$ cat src/rtl/cpu_pkg.sv
// Shared definitions for the 16-bit pipelined CPU: word size, special
// instruction encodings, the IF/ID payload layout and the fetch-state enum.
package cpu_pkg;

    localparam int                WORD_W      = 16;
    localparam logic [WORD_W-1:0] NOP_INSTR   = 16'h0000;
    localparam logic [3:0]        HALT_OPCODE = 4'hF;
    localparam logic [WORD_W-1:0] RESET_PC    = 16'h0000;

    typedef struct packed {
        logic [WORD_W-1:0] pc_plus2;
        logic [WORD_W-1:0] instr;
    } ifid_t;

    typedef enum logic {
        RUN,
        HALTED
    } fetch_state_t;

endpackage

$ cat src/rtl/ifid_reg.sv
// Generic pipeline register with flush/load/hold control and a valid bit.
// Flush wins over load; a flushed stage holds BUBBLE and reads as not valid.
module ifid_reg #(
    parameter int               WIDTH  = 32,
    parameter logic [WIDTH-1:0] BUBBLE = '0
) (
    input  logic             clk,
    input  logic             reset_n,
    input  logic             load,
    input  logic             flush,
    input  logic [WIDTH-1:0] d,
    output logic [WIDTH-1:0] q,
    output logic             valid
);

    always_ff @(posedge clk or negedge reset_n) begin
        if (!reset_n) begin
            q     <= BUBBLE;
            valid <= 1'b0;
        end else if (flush) begin
            q     <= BUBBLE;
            valid <= 1'b0;
        end else if (load) begin
            q     <= d;
            valid <= 1'b1;
        end
    end

endmodule

$ cat src/rtl/if_stage.sv
// Instruction-fetch stage: PC register, PC+step adder, halt-freeze FSM and
// the IF/ID pipeline register feeding decode.
module if_stage #(
    parameter int                  ADDR_W      = cpu_pkg::WORD_W,
    parameter int                  INSTR_W     = cpu_pkg::WORD_W,
    parameter logic [ADDR_W-1:0]   RESET_PC    = cpu_pkg::RESET_PC,
    parameter int                  PC_STEP     = 2,
    parameter logic [INSTR_W-1:0]  NOP_INSTR   = cpu_pkg::NOP_INSTR,
    parameter logic [3:0]          HALT_OPCODE = cpu_pkg::HALT_OPCODE
) (
    input  logic                        clk,
    input  logic                        reset_n,
    input  logic                        stall,
    input  logic                        branch_taken,
    input  logic [ADDR_W-1:0]           branch_target,
    input  logic [INSTR_W-1:0]          Instruction,
    output logic [ADDR_W-1:0]           PCOutput,
    output logic [ADDR_W-1:0]           IFAdderOutput,
    output logic [ADDR_W+INSTR_W-1:0]   IFID_Output,
    output logic                        ifid_valid,
    output logic                        halted
);

    import cpu_pkg::*;

    localparam logic [ADDR_W+INSTR_W-1:0] IFID_BUBBLE = {{ADDR_W{1'b0}}, NOP_INSTR};

    fetch_state_t      state;
    fetch_state_t      next_state;
    logic [ADDR_W-1:0] pc;
    logic [ADDR_W-1:0] next_pc;
    logic [ADDR_W-1:0] pc_plus;
    logic              is_halt;
    logic              ifid_load;
    logic              ifid_flush;

    // Wrap-around at the top of the address space is intentional and silent.
    assign pc_plus = pc + ADDR_W'(PC_STEP);
    assign is_halt = (Instruction[INSTR_W-1 -: 4] == HALT_OPCODE);

    always_ff @(posedge clk or negedge reset_n) begin
        if (!reset_n) begin
            state <= RUN;
            pc    <= RESET_PC;
        end else begin
            state <= next_state;
            pc    <= next_pc;
        end
    end

    // Redirect beats stall beats halt; a halted stage keeps injecting bubbles.
    always_comb begin
        next_state = state;
        next_pc    = pc;
        ifid_load  = 1'b0;
        ifid_flush = 1'b0;
        if (branch_taken) begin
            next_pc    = branch_target;
            ifid_flush = 1'b1;
            next_state = RUN;
        end else if (stall) begin
            next_pc = pc;
        end else if (state == RUN) begin
            next_pc   = pc_plus;
            ifid_load = 1'b1;
            if (is_halt) begin
                next_state = HALTED;
            end
        end else begin
            ifid_flush = 1'b1;
        end
    end

    ifid_reg #(
        .WIDTH  (ADDR_W + INSTR_W),
        .BUBBLE (IFID_BUBBLE)
    ) u_ifid_reg (
        .clk     (clk),
        .reset_n (reset_n),
        .load    (ifid_load),
        .flush   (ifid_flush),
        .d       ({pc_plus, Instruction}),
        .q       (IFID_Output),
        .valid   (ifid_valid)
    );

    assign PCOutput      = pc;
    assign IFAdderOutput = pc_plus;
    assign halted        = (state == HALTED);

endmodule
$ cat config.mk
export PLATFORM = asap7
export DESIGN_NAME = if_stage
export DESIGN_NICKNAME = d
export VERILOG_FILES = /design/src/rtl/cpu_pkg.sv /design/src/rtl/ifid_reg.sv /design/src/rtl/if_stage.sv
export SDC_FILE = /design/constraint.sdc
export NUM_CORES = 1
export LEC_CHECK = 0
export BUFFER_PORTS_ARGS = -buffer_cell BUFx4_ASAP7_75t_R
export CAP_MARGIN = 10
export CORE_MARGIN = 1
export CORE_UTILIZATION = 45
export CORNER = TC
export CTS_CLUSTER_SIZE = 40
export DETAILED_ROUTE_END_ITERATION = 7
export PLACE_DENSITY = 0.74
export REMOVE_ABC_BUFFERS = 1
export SYNTH_ARGS = -nofsm -noshare
export SYNTH_HDL_FRONTEND = slang
export SYNTH_SLANG_ARGS = --single-unit
$ cat constraint.sdc
# times in ps, capacitances in fF
create_clock -name clk -period 405 [get_ports clk]
set_clock_uncertainty 20 [all_clocks]
set_input_delay 60.75 -clock clk [delete_from_list [all_inputs] [get_ports clk]]
set_output_delay 60.75 -clock clk [all_outputs]
set_load 3 [all_outputs]
==> results.tsv, run 1 <==
stage	metric	value	unit
timing	hold_ws	3.65	ps
timing	normalized max-slew margin	0.557	
die	die width	10.8	um
routing	DRT antenna net count	0	
die	row cnt	32	
run_status	violated checks	setup timing	
finish	share of layout cells above drive strength 1	0.443	
timing	Final setup viols	1	
clock_network	H-tree depth	2	
routing	Total Wirelength	829	um
setup_path	critical path fanouts, max	3	
job	max_cap viols	0	
routing	drt pass-1 iters	4	
placed_design	gpl congestion	0.540	
logic_synthesis	Netlist cell types	23	
placed_design	Port Buf Inserts	101	
routing	Initial DRC Count	75	
timing	unrepaired setup endpoints after global routing	true	
placed_design	Detail Placement HPWL	588	um
finish	Total Nets Final	446	
routing	via density per instance	6.04	
die	Starting Density	0.460	
finish	antenna diode count	0	
grt	grt ovf	0	
logic_synthesis	Syn Area/Cell	0.152	um^2
timing	min Tclk post-route	409	ps
timing	sum of negative setup slack	-3.87	ps
grt	vias in the first global route	2669	
logic_synthesis	Yosys reg bits	50	
die	core area	75.6	um^2
die	Boundary Pins	102	
pwr	pwr dens	6090	mW/mm^2
finish	fill count	416	
finish	commonest non-fill, non-tap cell in the layout	BUFx4	
logic_synthesis	sequential element share of the synthesized area	0.545	
timing	Final period util	1.01	
setup_path	Crit-path slowest cell	DFFASRHQNx1	
grt	pin count of the biggest net entering global routing	51	
routing	Top Metal Used	M5	
logic_synthesis	Cell Area, Synth	34.8	um^2
clock_network	Num CTS Buffers	5	
routing	Vias	2868	
routing	WL M2	299	um
timing	max frequency	2450	MHz
pwr	P_leak	39.3	nW
run_status	status	finished with violations	
clock_network	worst skew pair latency	57	ps
setup_path	Bufs and invs on worst path	1	
setup_path	Worst setup EP type	output port	
setup_path	Worst setup SP type	flip-flop	
clock_network	CTS tree	done	
pwr	Tot Pwr	319	uW
pwr	Worst VDD drop	1870	uV
clock_network	CTS max path bufs	2	
grt	total global-route track usage	0.0863	
setup_path	Worst EP arrival	328	ps
logic_synthesis	post-synthesis cell count	229	
grt	global-route wire length before repair	1270	um
finish	final std cells w/o fill	475	
clock_network	root buffer cell	BUFx2	
logic_synthesis	Synth warnings	1	
clock_network	Clock Sinks	50	
placed_design	dpl cells	434	
timing	Max Slew Vio Count	0	
die	Die Y-Extent	10.8	um
timing	final hold vios	0	
timing	PnR worst setup slack	-3.87	ps
routing	DRC	0	
timing	slew at the pin closest to its max-slew limit	142	ps
placed_design	dpl ws	27.8	ps
finish	area grow syn2layout	50.7	%
setup_path	crit-path leading delay family	simple AND/OR/NAND/NOR gates	
min_path	worst min-delay path class	in -> reg	
setup_path	critical path required time	324	ps
die	die area	116	um^2
routing	wire length on M4	102	um
setup_path	worst-path cell chain	OR5x1 > OR4x2 > OR4x1 > XNOR2x2 > BUFx6f	
routing	WL/cell	1.75	um
finish	most frequent cells in the layout	BUFx4, INVx1, DFFASRHQNx1, TIEHIx1, AO32x1	
setup_path	CP Class	reg -> out	
clock_network	Worst-path clk slew	43	ps
routing	routed wl M3	383	um
setup_path	crit-path max cell delay	69	ps
## kinds of logic after synthesis
family                 share of synthesized area
other                                    0.00126
AND/OR/NAND/NOR                           0.0826
flip-flops                                 0.545
AO/OA/AOI/OAI                              0.208
XOR/XNOR                                  0.0646
buffers and inverters                     0.0985
## per-stage QoR
step                       util  area (um^2)
after floorplan               -         35.8
after global placement    0.642         48.5
after detailed placement  0.642         48.5
after CTS                 0.666         50.4
after global routing      0.693         52.4
final                     0.693         52.4
## registers in the layout (all words and copies together) (netlist names)
signal and flops:
PCOutput 16, u_ifid_reg.valid 1, halted 1, u_ifid_reg.q 32
## synth_stat cells
cell type | instances | area, um^2
OA21x2 | 4 | 0.408
NOR3x1 | 1 | 0.160
XOR2x2 | 1 | 0.160
OR2x2 | 5 | 0.437
AO32x1 | 33 | 3.85
OR3x1 | 7 | 0.612
OR4x1 | 2 | 0.204
NAND2x1 | 1 | 0.0875
BUFx2 | 14 | 1.02
BUFx3 | 1 | 0.0875
AND3x1 | 3 | 0.262
NOR2x1 | 3 | 0.262
AND5x1 | 1 | 0.117
AO21x1 | 17 | 1.49
AND2x2 | 7 | 0.612
INVx1 | 53 | 2.32
OR5x1 | 1 | 0.117
AO22x1 | 6 | 0.787
XNOR2x2 | 13 | 2.08
OAI21x1 | 3 | 0.350
TIEHIx1 | 1 | 0.0437
DFFASRHQNx1 | 50 | 19.0
AO222x2 | 2 | 0.350
## per-layer routing
metal | global-route usage | up-vias
M1 | - | 1093
M2 | 0.193 | 1534
M3 | 0.161 | 189
M4 | 0.0481 | 52
M5 | 0.0259 | 0
M6 | 0 | 0
M7 | 0 | -
## report_power, final
group | internal [mW] | switching (mW) | leakage (nW)
Combinational | 0.0632 | 0.0572 | 30.3
Clock | 0.0336 | 0.0446 | 0.955
Sequential | 0.114 | 0.00614 | 7.99
Total | 0.211 | 0.108 | 39.3
## timing repair
item / CTS / global route
hold buffers: 1 / 18
pin swaps: 7 / 8
cloned: 0 / 0
setup endpoints to repair: 5 / 6
setup buffers: 8 / 6
resized for setup: 10 / 7
hold endpoints to repair: 2 / 18
## layout make-up
| type | count | area [um^2] | area share |
|---|---|---|---|
| multi-input combinational | 110 | 12.4 | 0.237 |
| inverter | 53 | 2.32 | 0.0442 |
| clock buffer | 8 | 0.816 | 0.0156 |
| tap | 64 | 1.87 | 0.0356 |
| tie | 50 | 2.19 | 0.0417 |
| timing repair buffer | 140 | 13.8 | 0.264 |
| sequential | 50 | 19.0 | 0.362 |
## path summary, 6_finish.rpt
check	from	endpoint	slack (ps)	cells after the start
min reg2reg	u_ifid_reg.q[19]$_DFFE_PN0P_	u_ifid_reg.q[19]$_DFFE_PN0P_	46	2
max	PCOutput[5]$_DFFE_PN0P_	IFAdderOutput[15]	-4	5
min in group asynchronous	reset_n	PCOutput[13]$_DFFE_PN0P_	7	2
min	Instruction[12]	u_ifid_reg.q[12]$_DFFE_PN0P_	4	2
max reg2reg	PCOutput[5]$_DFFE_PN0P_	u_ifid_reg.q[31]$_DFFE_PN0P_	73	6
max in group asynchronous	reset_n	u_ifid_reg.q[23]$_DFFE_PN0P_	312	2
(Power assumes the default switching activity.)
==> run 2: changes to the inputs <==
PLACE_DENSITY = 0.76   (was 0.74)
==> results.tsv, run 2 (synthesized netlist as in run 1, its figures left out) <==
stage	metric	value	unit	change
setup_path	r2r endpoint	u_ifid_reg.q[31]$_DFFE_PN0P_		unchanged
placed_design	gpl congestion	0.546		was 0.540
timing	max frequency	2450	MHz	about the same
die	Die Y-Extent	10.8	um	unchanged
timing	unrepaired setup endpoints after global routing	true		unchanged
routing	drt pass-1 iters	2		was 4
routing	routed wl M3	399	um	was 383 um
finish	Sequential cell area	19.0	um^2	unchanged
routing	Initial DRC Count	86		was 75
finish	area grow syn2layout	47.5	%	was 50.7%
timing	normalized max-slew margin	0.549		was 0.557
grt	pin count of the biggest net entering global routing	51		unchanged
die	core area	75.6	um^2	unchanged
placed_design	Port Buf Inserts	101		unchanged
grt	grt ovf	0		unchanged
routing	wire length on M4	103	um	was 102 um
clock_network	CTS tree	done		unchanged
pwr	P_leak	37.5	nW	was 39.3 nW
pwr	Worst VDD drop	1890	uV	was 1870 uV
setup_path	CP Class	reg -> out		unchanged
clock_network	worst skew pair latency	56	ps	was 57 ps
timing	min Tclk post-route	409	ps	about the same
placed_design	Detail Placement HPWL	585	um	was 588 um
finish	fill count	416		unchanged
finish	share of layout cells above drive strength 1	0.425		was 0.443
setup_path	FF-to-FF path depth	5		was 6
setup_path	Bufs and invs on worst path	1		unchanged
grt	vias in the first global route	2607		was 2669
pwr	pwr dens	6130	mW/mm^2	was 6090 mW/mm^2
min_path	hold wc startpoint	Instruction[12]		unchanged
routing	Total Wirelength	836	um	was 829 um
placed_design	dpl cells	433		was 434
clock_network	Worst-path clk slew	43	ps	about the same
timing	hold_ws	3.71	ps	was 3.65 ps
die	die width	10.8	um	unchanged
routing	Top Metal Used	M5		unchanged
routing	DRC	0		unchanged
finish	Total Nets Final	435		was 446
finish	most frequent cells in the layout	BUFx4, INVx1, DFFASRHQNx1, TIEHIx1, AO32x1		unchanged
finish	Top reg by flops	u_ifid_reg.q		unchanged
timing	slew at the pin closest to its max-slew limit	144	ps	was 142 ps
routing	WL M2	293	um	was 299 um
routing	Vias	2881		was 2868
die	Starting Density	0.460		unchanged
setup_path	Worst setup EP type	output port		unchanged
setup_path	crit-path leading delay family	simple AND/OR/NAND/NOR gates		unchanged
grt	total global-route track usage	0.0868		was 0.0863
setup_path	R2R setup slack	88	ps	was 73 ps
finish	final std cells w/o fill	464		was 475
timing	Final period util	1.01		about the same
placed_design	dpl ws	28.8	ps	was 27.8 ps
setup_path	crit-path max cell delay	69	ps	about the same
setup_path	reg2reg start	PCOutput[4]$_DFFE_PN0P_		was PCOutput[5]$_DFFE_PN0P_
routing	via density per instance	6.21		was 6.04
setup_path	Worst EP arrival	328	ps	about the same
timing	Max Slew Vio Count	0		unchanged
die	Boundary Pins	102		unchanged
finish	max reg flops	32		unchanged
finish	area of the multi-input gates	12.4	um^2	about the same
timing	PnR worst setup slack	-3.79	ps	was -3.87 ps
run_status	violated checks	setup timing		unchanged
timing	Final setup viols	1		unchanged
setup_path	critical path fanouts, max	3		unchanged
job	max_cap viols	0		unchanged
clock_network	Clock Sinks	50		unchanged
setup_path	Crit-path slowest cell	DFFASRHQNx1		unchanged
routing	WL/cell	1.80	um	was 1.75 um
die	row cnt	32		unchanged
min_path	Hold Path End	u_ifid_reg.q[12]$_DFFE_PN0P_		unchanged
pwr	Tot Pwr	315	uW	was 319 uW
die	die area	116	um^2	unchanged
setup_path	Worst setup SP type	flip-flop		unchanged
clock_network	root buffer cell	BUFx2		unchanged
routing	DRT antenna net count	0		unchanged
grt	global-route wire length before repair	1260	um	was 1270 um
clock_network	Num CTS Buffers	5		unchanged
timing	final hold vios	0		unchanged
min_path	worst min-delay path class	in -> reg		unchanged
clock_network	CTS max path bufs	2		unchanged
clock_network	H-tree depth	2		unchanged
setup_path	worst-path cell chain	OR5x1 > OR4x2 > OR4x1 > XNOR2x2 > BUFx6f		unchanged
finish	commonest non-fill, non-tap cell in the layout	BUFx4		unchanged
finish	antenna diode count	0		unchanged
min_path	worst hold stages	2		unchanged
setup_path	critical path required time	324	ps	about the same
run_status	status	finished with violations		unchanged
## run 2: cell count changes in the layout (fill, tap and decap cells not counted), moves of 2 or more
cell,delta
BUFx6f,-3
BUFx2,-2
BUFx3,-9
BUFx4,+2
## run 2: report_power, final
| group | switching [mW] | leakage, nW | total, mW | internal (mW) |
|---|---|---|---|---|
| Sequential | 0.00633 | 7.99 | 0.121 | 0.114 |
| Clock | 0.0440 | 0.955 | 0.0776 | 0.0336 |
| Combinational | 0.0564 | 28.6 | 0.116 | 0.0598 |
## run 2: through the flow
step           utilization  setup TNS (ps)  cell area [um^2]
5_1_grt              0.678           -31.2              51.3
3_5_place_dp         0.641               0              48.5
6_report             0.678           -3.79              51.3
3_3_place_gp         0.641               0              48.5
4_1_cts              0.663           -18.8              50.1
2_1_floorplan            -               0              35.8
## run 2: what timing repair did
action | in CTS | in global routing
hold buffers | 5 | 12
setup endpoints to repair | 5 | 6
pin swaps | 6 | 5
setup buffers | 4 | 2
hold endpoints to repair | 5 | 16
cloned | 0 | 0
resized for setup | 5 | 5
## run 2: worst max path at each step
stage | startpoint | to | slack, ps | cells past startpoint
after global routing | PCOutput[4]$_DFFE_PN0P_ | IFAdderOutput[15] | -13 | 5
after global placement | PCOutput[5]$_DFFE_PN0P_ | IFAdderOutput[15] | 31 | 5
after floorplan | PCOutput[1]$_DFFE_PN0P_ | IFAdderOutput[15] | 38 | 4
final | PCOutput[4]$_DFFE_PN0P_ | IFAdderOutput[15] | -4 | 5
after CTS | PCOutput[5]$_DFFE_PN0P_ | IFAdderOutput[13] | -10 | 6
after detailed placement | PCOutput[5]$_DFFE_PN0P_ | IFAdderOutput[15] | 29 | 5
## run 2: routing by layer
layer,GRT usage,up-vias
M2,0.187,1539
M4,0.0424,50
M3,0.169,221
M7,0,-
M6,0,0
M5,0.0296,0
M1,-,1071
## run 2: cell type report
| cell class | count | area share |
|---|---|---|
| Inverter | 53 | 0.0452 |
| Clock buffer | 8 | 0.0159 |
| Multi-Input combinational cell | 110 | 0.241 |
| Sequential cell | 50 | 0.370 |
| Tap cell | 64 | 0.0364 |
| Timing Repair Buffer | 129 | 0.249 |
| Tie cell | 50 | 0.0426 |
==> run 3: changes to the inputs <==
CORE_UTILIZATION = 40   (was 45)
PLACE_DENSITY = 0.69   (was 0.76)
==> results.tsv, run 3 (synthesized netlist as in run 1, its figures left out) <==
stage	metric	value	unit	change
timing	sum of negative setup slack	-2.41	ps	was -3.79 ps
min_path	worst min-delay path class	in -> reg		unchanged
finish	final std cells w/o fill	473		was 464
pwr	Worst VDD drop	1970	uV	was 1890 uV
routing	DRT antenna net count	0		unchanged
routing	drt pass-1 iters	4		was 2
min_path	Hold Path End	PCOutput[1]$_DFFE_PN0P_		was u_ifid_reg.q[12]$_DFFE_PN0P_
timing	unrepaired setup endpoints after global routing	true		unchanged
finish	commonest non-fill, non-tap cell in the layout	BUFx4		unchanged
run_status	status	finished with violations		unchanged
timing	PnR worst setup slack	-2.41	ps	was -3.79 ps
min_path	hold wc startpoint	branch_target[1]		was Instruction[12]
setup_path	crit-path leading delay family	simple AND/OR/NAND/NOR gates		unchanged
clock_network	Worst-path clk slew	42	ps	was 43 ps
setup_path	crit-path max cell delay	68	ps	was 69 ps
pwr	pwr dens	6100	mW/mm^2	was 6130 mW/mm^2
setup_path	r2r endpoint	u_ifid_reg.q[31]$_DFFE_PN0P_		unchanged
grt	total global-route track usage	0.0801		was 0.0868
setup_path	FF-to-FF path depth	5		unchanged
clock_network	Num CTS Buffers	5		unchanged
finish	most frequent cells in the layout	BUFx4, INVx1, DFFASRHQNx1, TIEHIx1, AO32x1		unchanged
setup_path	worst-path cell chain	OR5x1 > OR4x1 > OR4x1 > XNOR2x2 > BUFx6f		was OR5x1 > OR4x2 > OR4x1 > XNOR2x2 > BUFx6f
die	Starting Density	0.408		was 0.460
pwr	clock power share	0.249		was 0.247
timing	slew at the pin closest to its max-slew limit	132	ps	was 144 ps
setup_path	Worst EP arrival	327	ps	was 328 ps
finish	antenna diode count	0		unchanged
setup_path	Crit path top cell by count	OR4x1		
finish	area grow syn2layout	49.1	%	was 47.5%
setup_path	Worst setup EP type	output port		unchanged
setup_path	Bufs and invs on worst path	1		unchanged
routing	WL/cell	1.79	um	was 1.80 um
setup_path	R2R setup slack	92	ps	was 88 ps
clock_network	CTS max path bufs	2		unchanged
grt	grt ovf	0		unchanged
setup_path	Crit-path slowest cell	DFFASRHQNx1		unchanged
clock_network	worst skew pair latency	56	ps	about the same
finish	share of layout cells above drive strength 1	0.432		was 0.425
job	max_cap viols	0		unchanged
pwr	Comb power frac	0.370		was 0.369
placed_design	dpl cells	438		was 433
clock_network	CTS tree	done		unchanged
timing	max frequency	2450	MHz	about the same
setup_path	critical path required time	324	ps	about the same
clock_network	H-tree depth	2		unchanged
die	core area	85.3	um^2	was 75.6 um^2
clock_network	root buffer cell	BUFx2		unchanged
die	Die Y-Extent	11.3	um	was 10.8 um
pwr	Tot Pwr	316	uW	was 315 uW
placed_design	Port Buf Inserts	101		unchanged
routing	Initial DRC Count	62		was 86
setup_path	reg2reg start	PCOutput[2]$_DFFE_PN0P_		was PCOutput[4]$_DFFE_PN0P_
die	die width	11.3	um	was 10.8 um
die	die area	128	um^2	was 116 um^2
finish	Final Util	0.608		was 0.678
routing	Total Wirelength	846	um	was 836 um
setup_path	critical path fanouts, max	3		unchanged
timing	Max Slew Vio Count	0		unchanged
die	Boundary Pins	102		unchanged
setup_path	CP Class	reg -> out		unchanged
clock_network	Clock Sinks	50		unchanged
routing	Vias	2885		was 2881
finish	Total Nets Final	440		was 435
setup_path	Worst setup SP type	flip-flop		unchanged
min_path	worst hold stages	2		unchanged
pwr	Internal Power	209	uW	was 208 uW
timing	min Tclk post-route	407	ps	was 409 ps
pwr	P_leak	38.1	nW	was 37.5 nW
placed_design	Detail Placement HPWL	590	um	was 585 um
grt	global-route wire length before repair	1300	um	was 1260 um
timing	normalized max-slew margin	0.588		was 0.549
grt	pin count of the biggest net entering global routing	51		unchanged
placed_design	dpl ws	40.7	ps	was 28.8 ps
finish	final instance area	51.8	um^2	was 51.3 um^2
pwr	switching pwr	108	uW	was 107 uW
grt	vias in the first global route	2685		was 2607
timing	final hold vios	0		unchanged
timing	Final period util	1.01		about the same
finish	Top reg by flops	u_ifid_reg.q		unchanged
pwr	Reg power frac	0.381		was 0.384
routing	DRC	0		unchanged
timing	hold_ws	4.61	ps	was 3.71 ps
placed_design	area post-placement	48.7	um^2	was 48.5 um^2
die	row cnt	34		was 32
pwr	Sw Share	0.340		was 0.339
finish	max reg flops	32		unchanged
routing	via density per instance	6.10		was 6.21
placed_design	gpl congestion	0.546		about the same
timing	Final setup viols	1		unchanged
run_status	violated checks	setup timing		unchanged
==> run 3: area by class of cell <==
cell class / count / area (um^2)
multi-input cells: 110 / 12.4
fillers: 462 / 33.4
flip-flops and latches: 50 / 19.0
repair buffers: 134 / 13.2
clock buffers: 8 / 0.816
well taps: 68 / 1.98
tie cells: 50 / 2.19
inverters: 53 / 2.32
==> run 3: worst reg2reg max path, stage delays in order, from the launching register on <==
cell	delay (ps)
DFFASRHQNx1	68
OR5x1	56
OR4x1	50
OR4x1	43
XNOR2x2	35
AO32x1	27
==> run 3: power by group through the flow <==
stage	combinational [mW]	sequential [mW]	clock (mW)
after floorplan	0.0585	0.125	0
after detailed placement	0.111	0.125	0
after CTS	0.114	0.121	0.0798
after global placement	0.110	0.124	0
after global routing	0.122	0.121	0.0834
final	0.117	0.121	0.0786
==> run 3: worst max path at each step <==
stage                             from           endpoint  slack [ps]  cells after the start
6_report       PCOutput[2]$_DFFE_PN0P_  IFAdderOutput[15]          -2                      5
4_1_cts        PCOutput[1]$_DFFE_PN0P_  IFAdderOutput[15]          -8                      5
5_1_grt        PCOutput[2]$_DFFE_PN0P_  IFAdderOutput[15]         -15                      5
2_1_floorplan  PCOutput[1]$_DFFE_PN0P_  IFAdderOutput[15]          38                      4
3_3_place_gp   PCOutput[5]$_DFFE_PN0P_  IFAdderOutput[15]          42                      5
3_5_place_dp   PCOutput[5]$_DFFE_PN0P_  IFAdderOutput[15]          41                      5
==> run 3: repair_timing <==
action                                  CTS  global route
endpoints found under the setup margin    5             6
setup buffers                             4             4
hold buffers                              3            16
pin swaps                                 7             8
endpoints found under the hold margin     3            25
gates resized for setup                   6             4
==> run 3: layer usage <==
layer | GRT usage | wire length [um] | up-vias
M4 | 0.0501 | 119 | 48
M2 | 0.165 | 288 | 1544
M5 | 0.0227 | 40 | 0
M7 | 0 | 0 | -
M6 | 0 | 0 | 0
M1 | - | - | 1081
M3 | 0.156 | 397 | 212
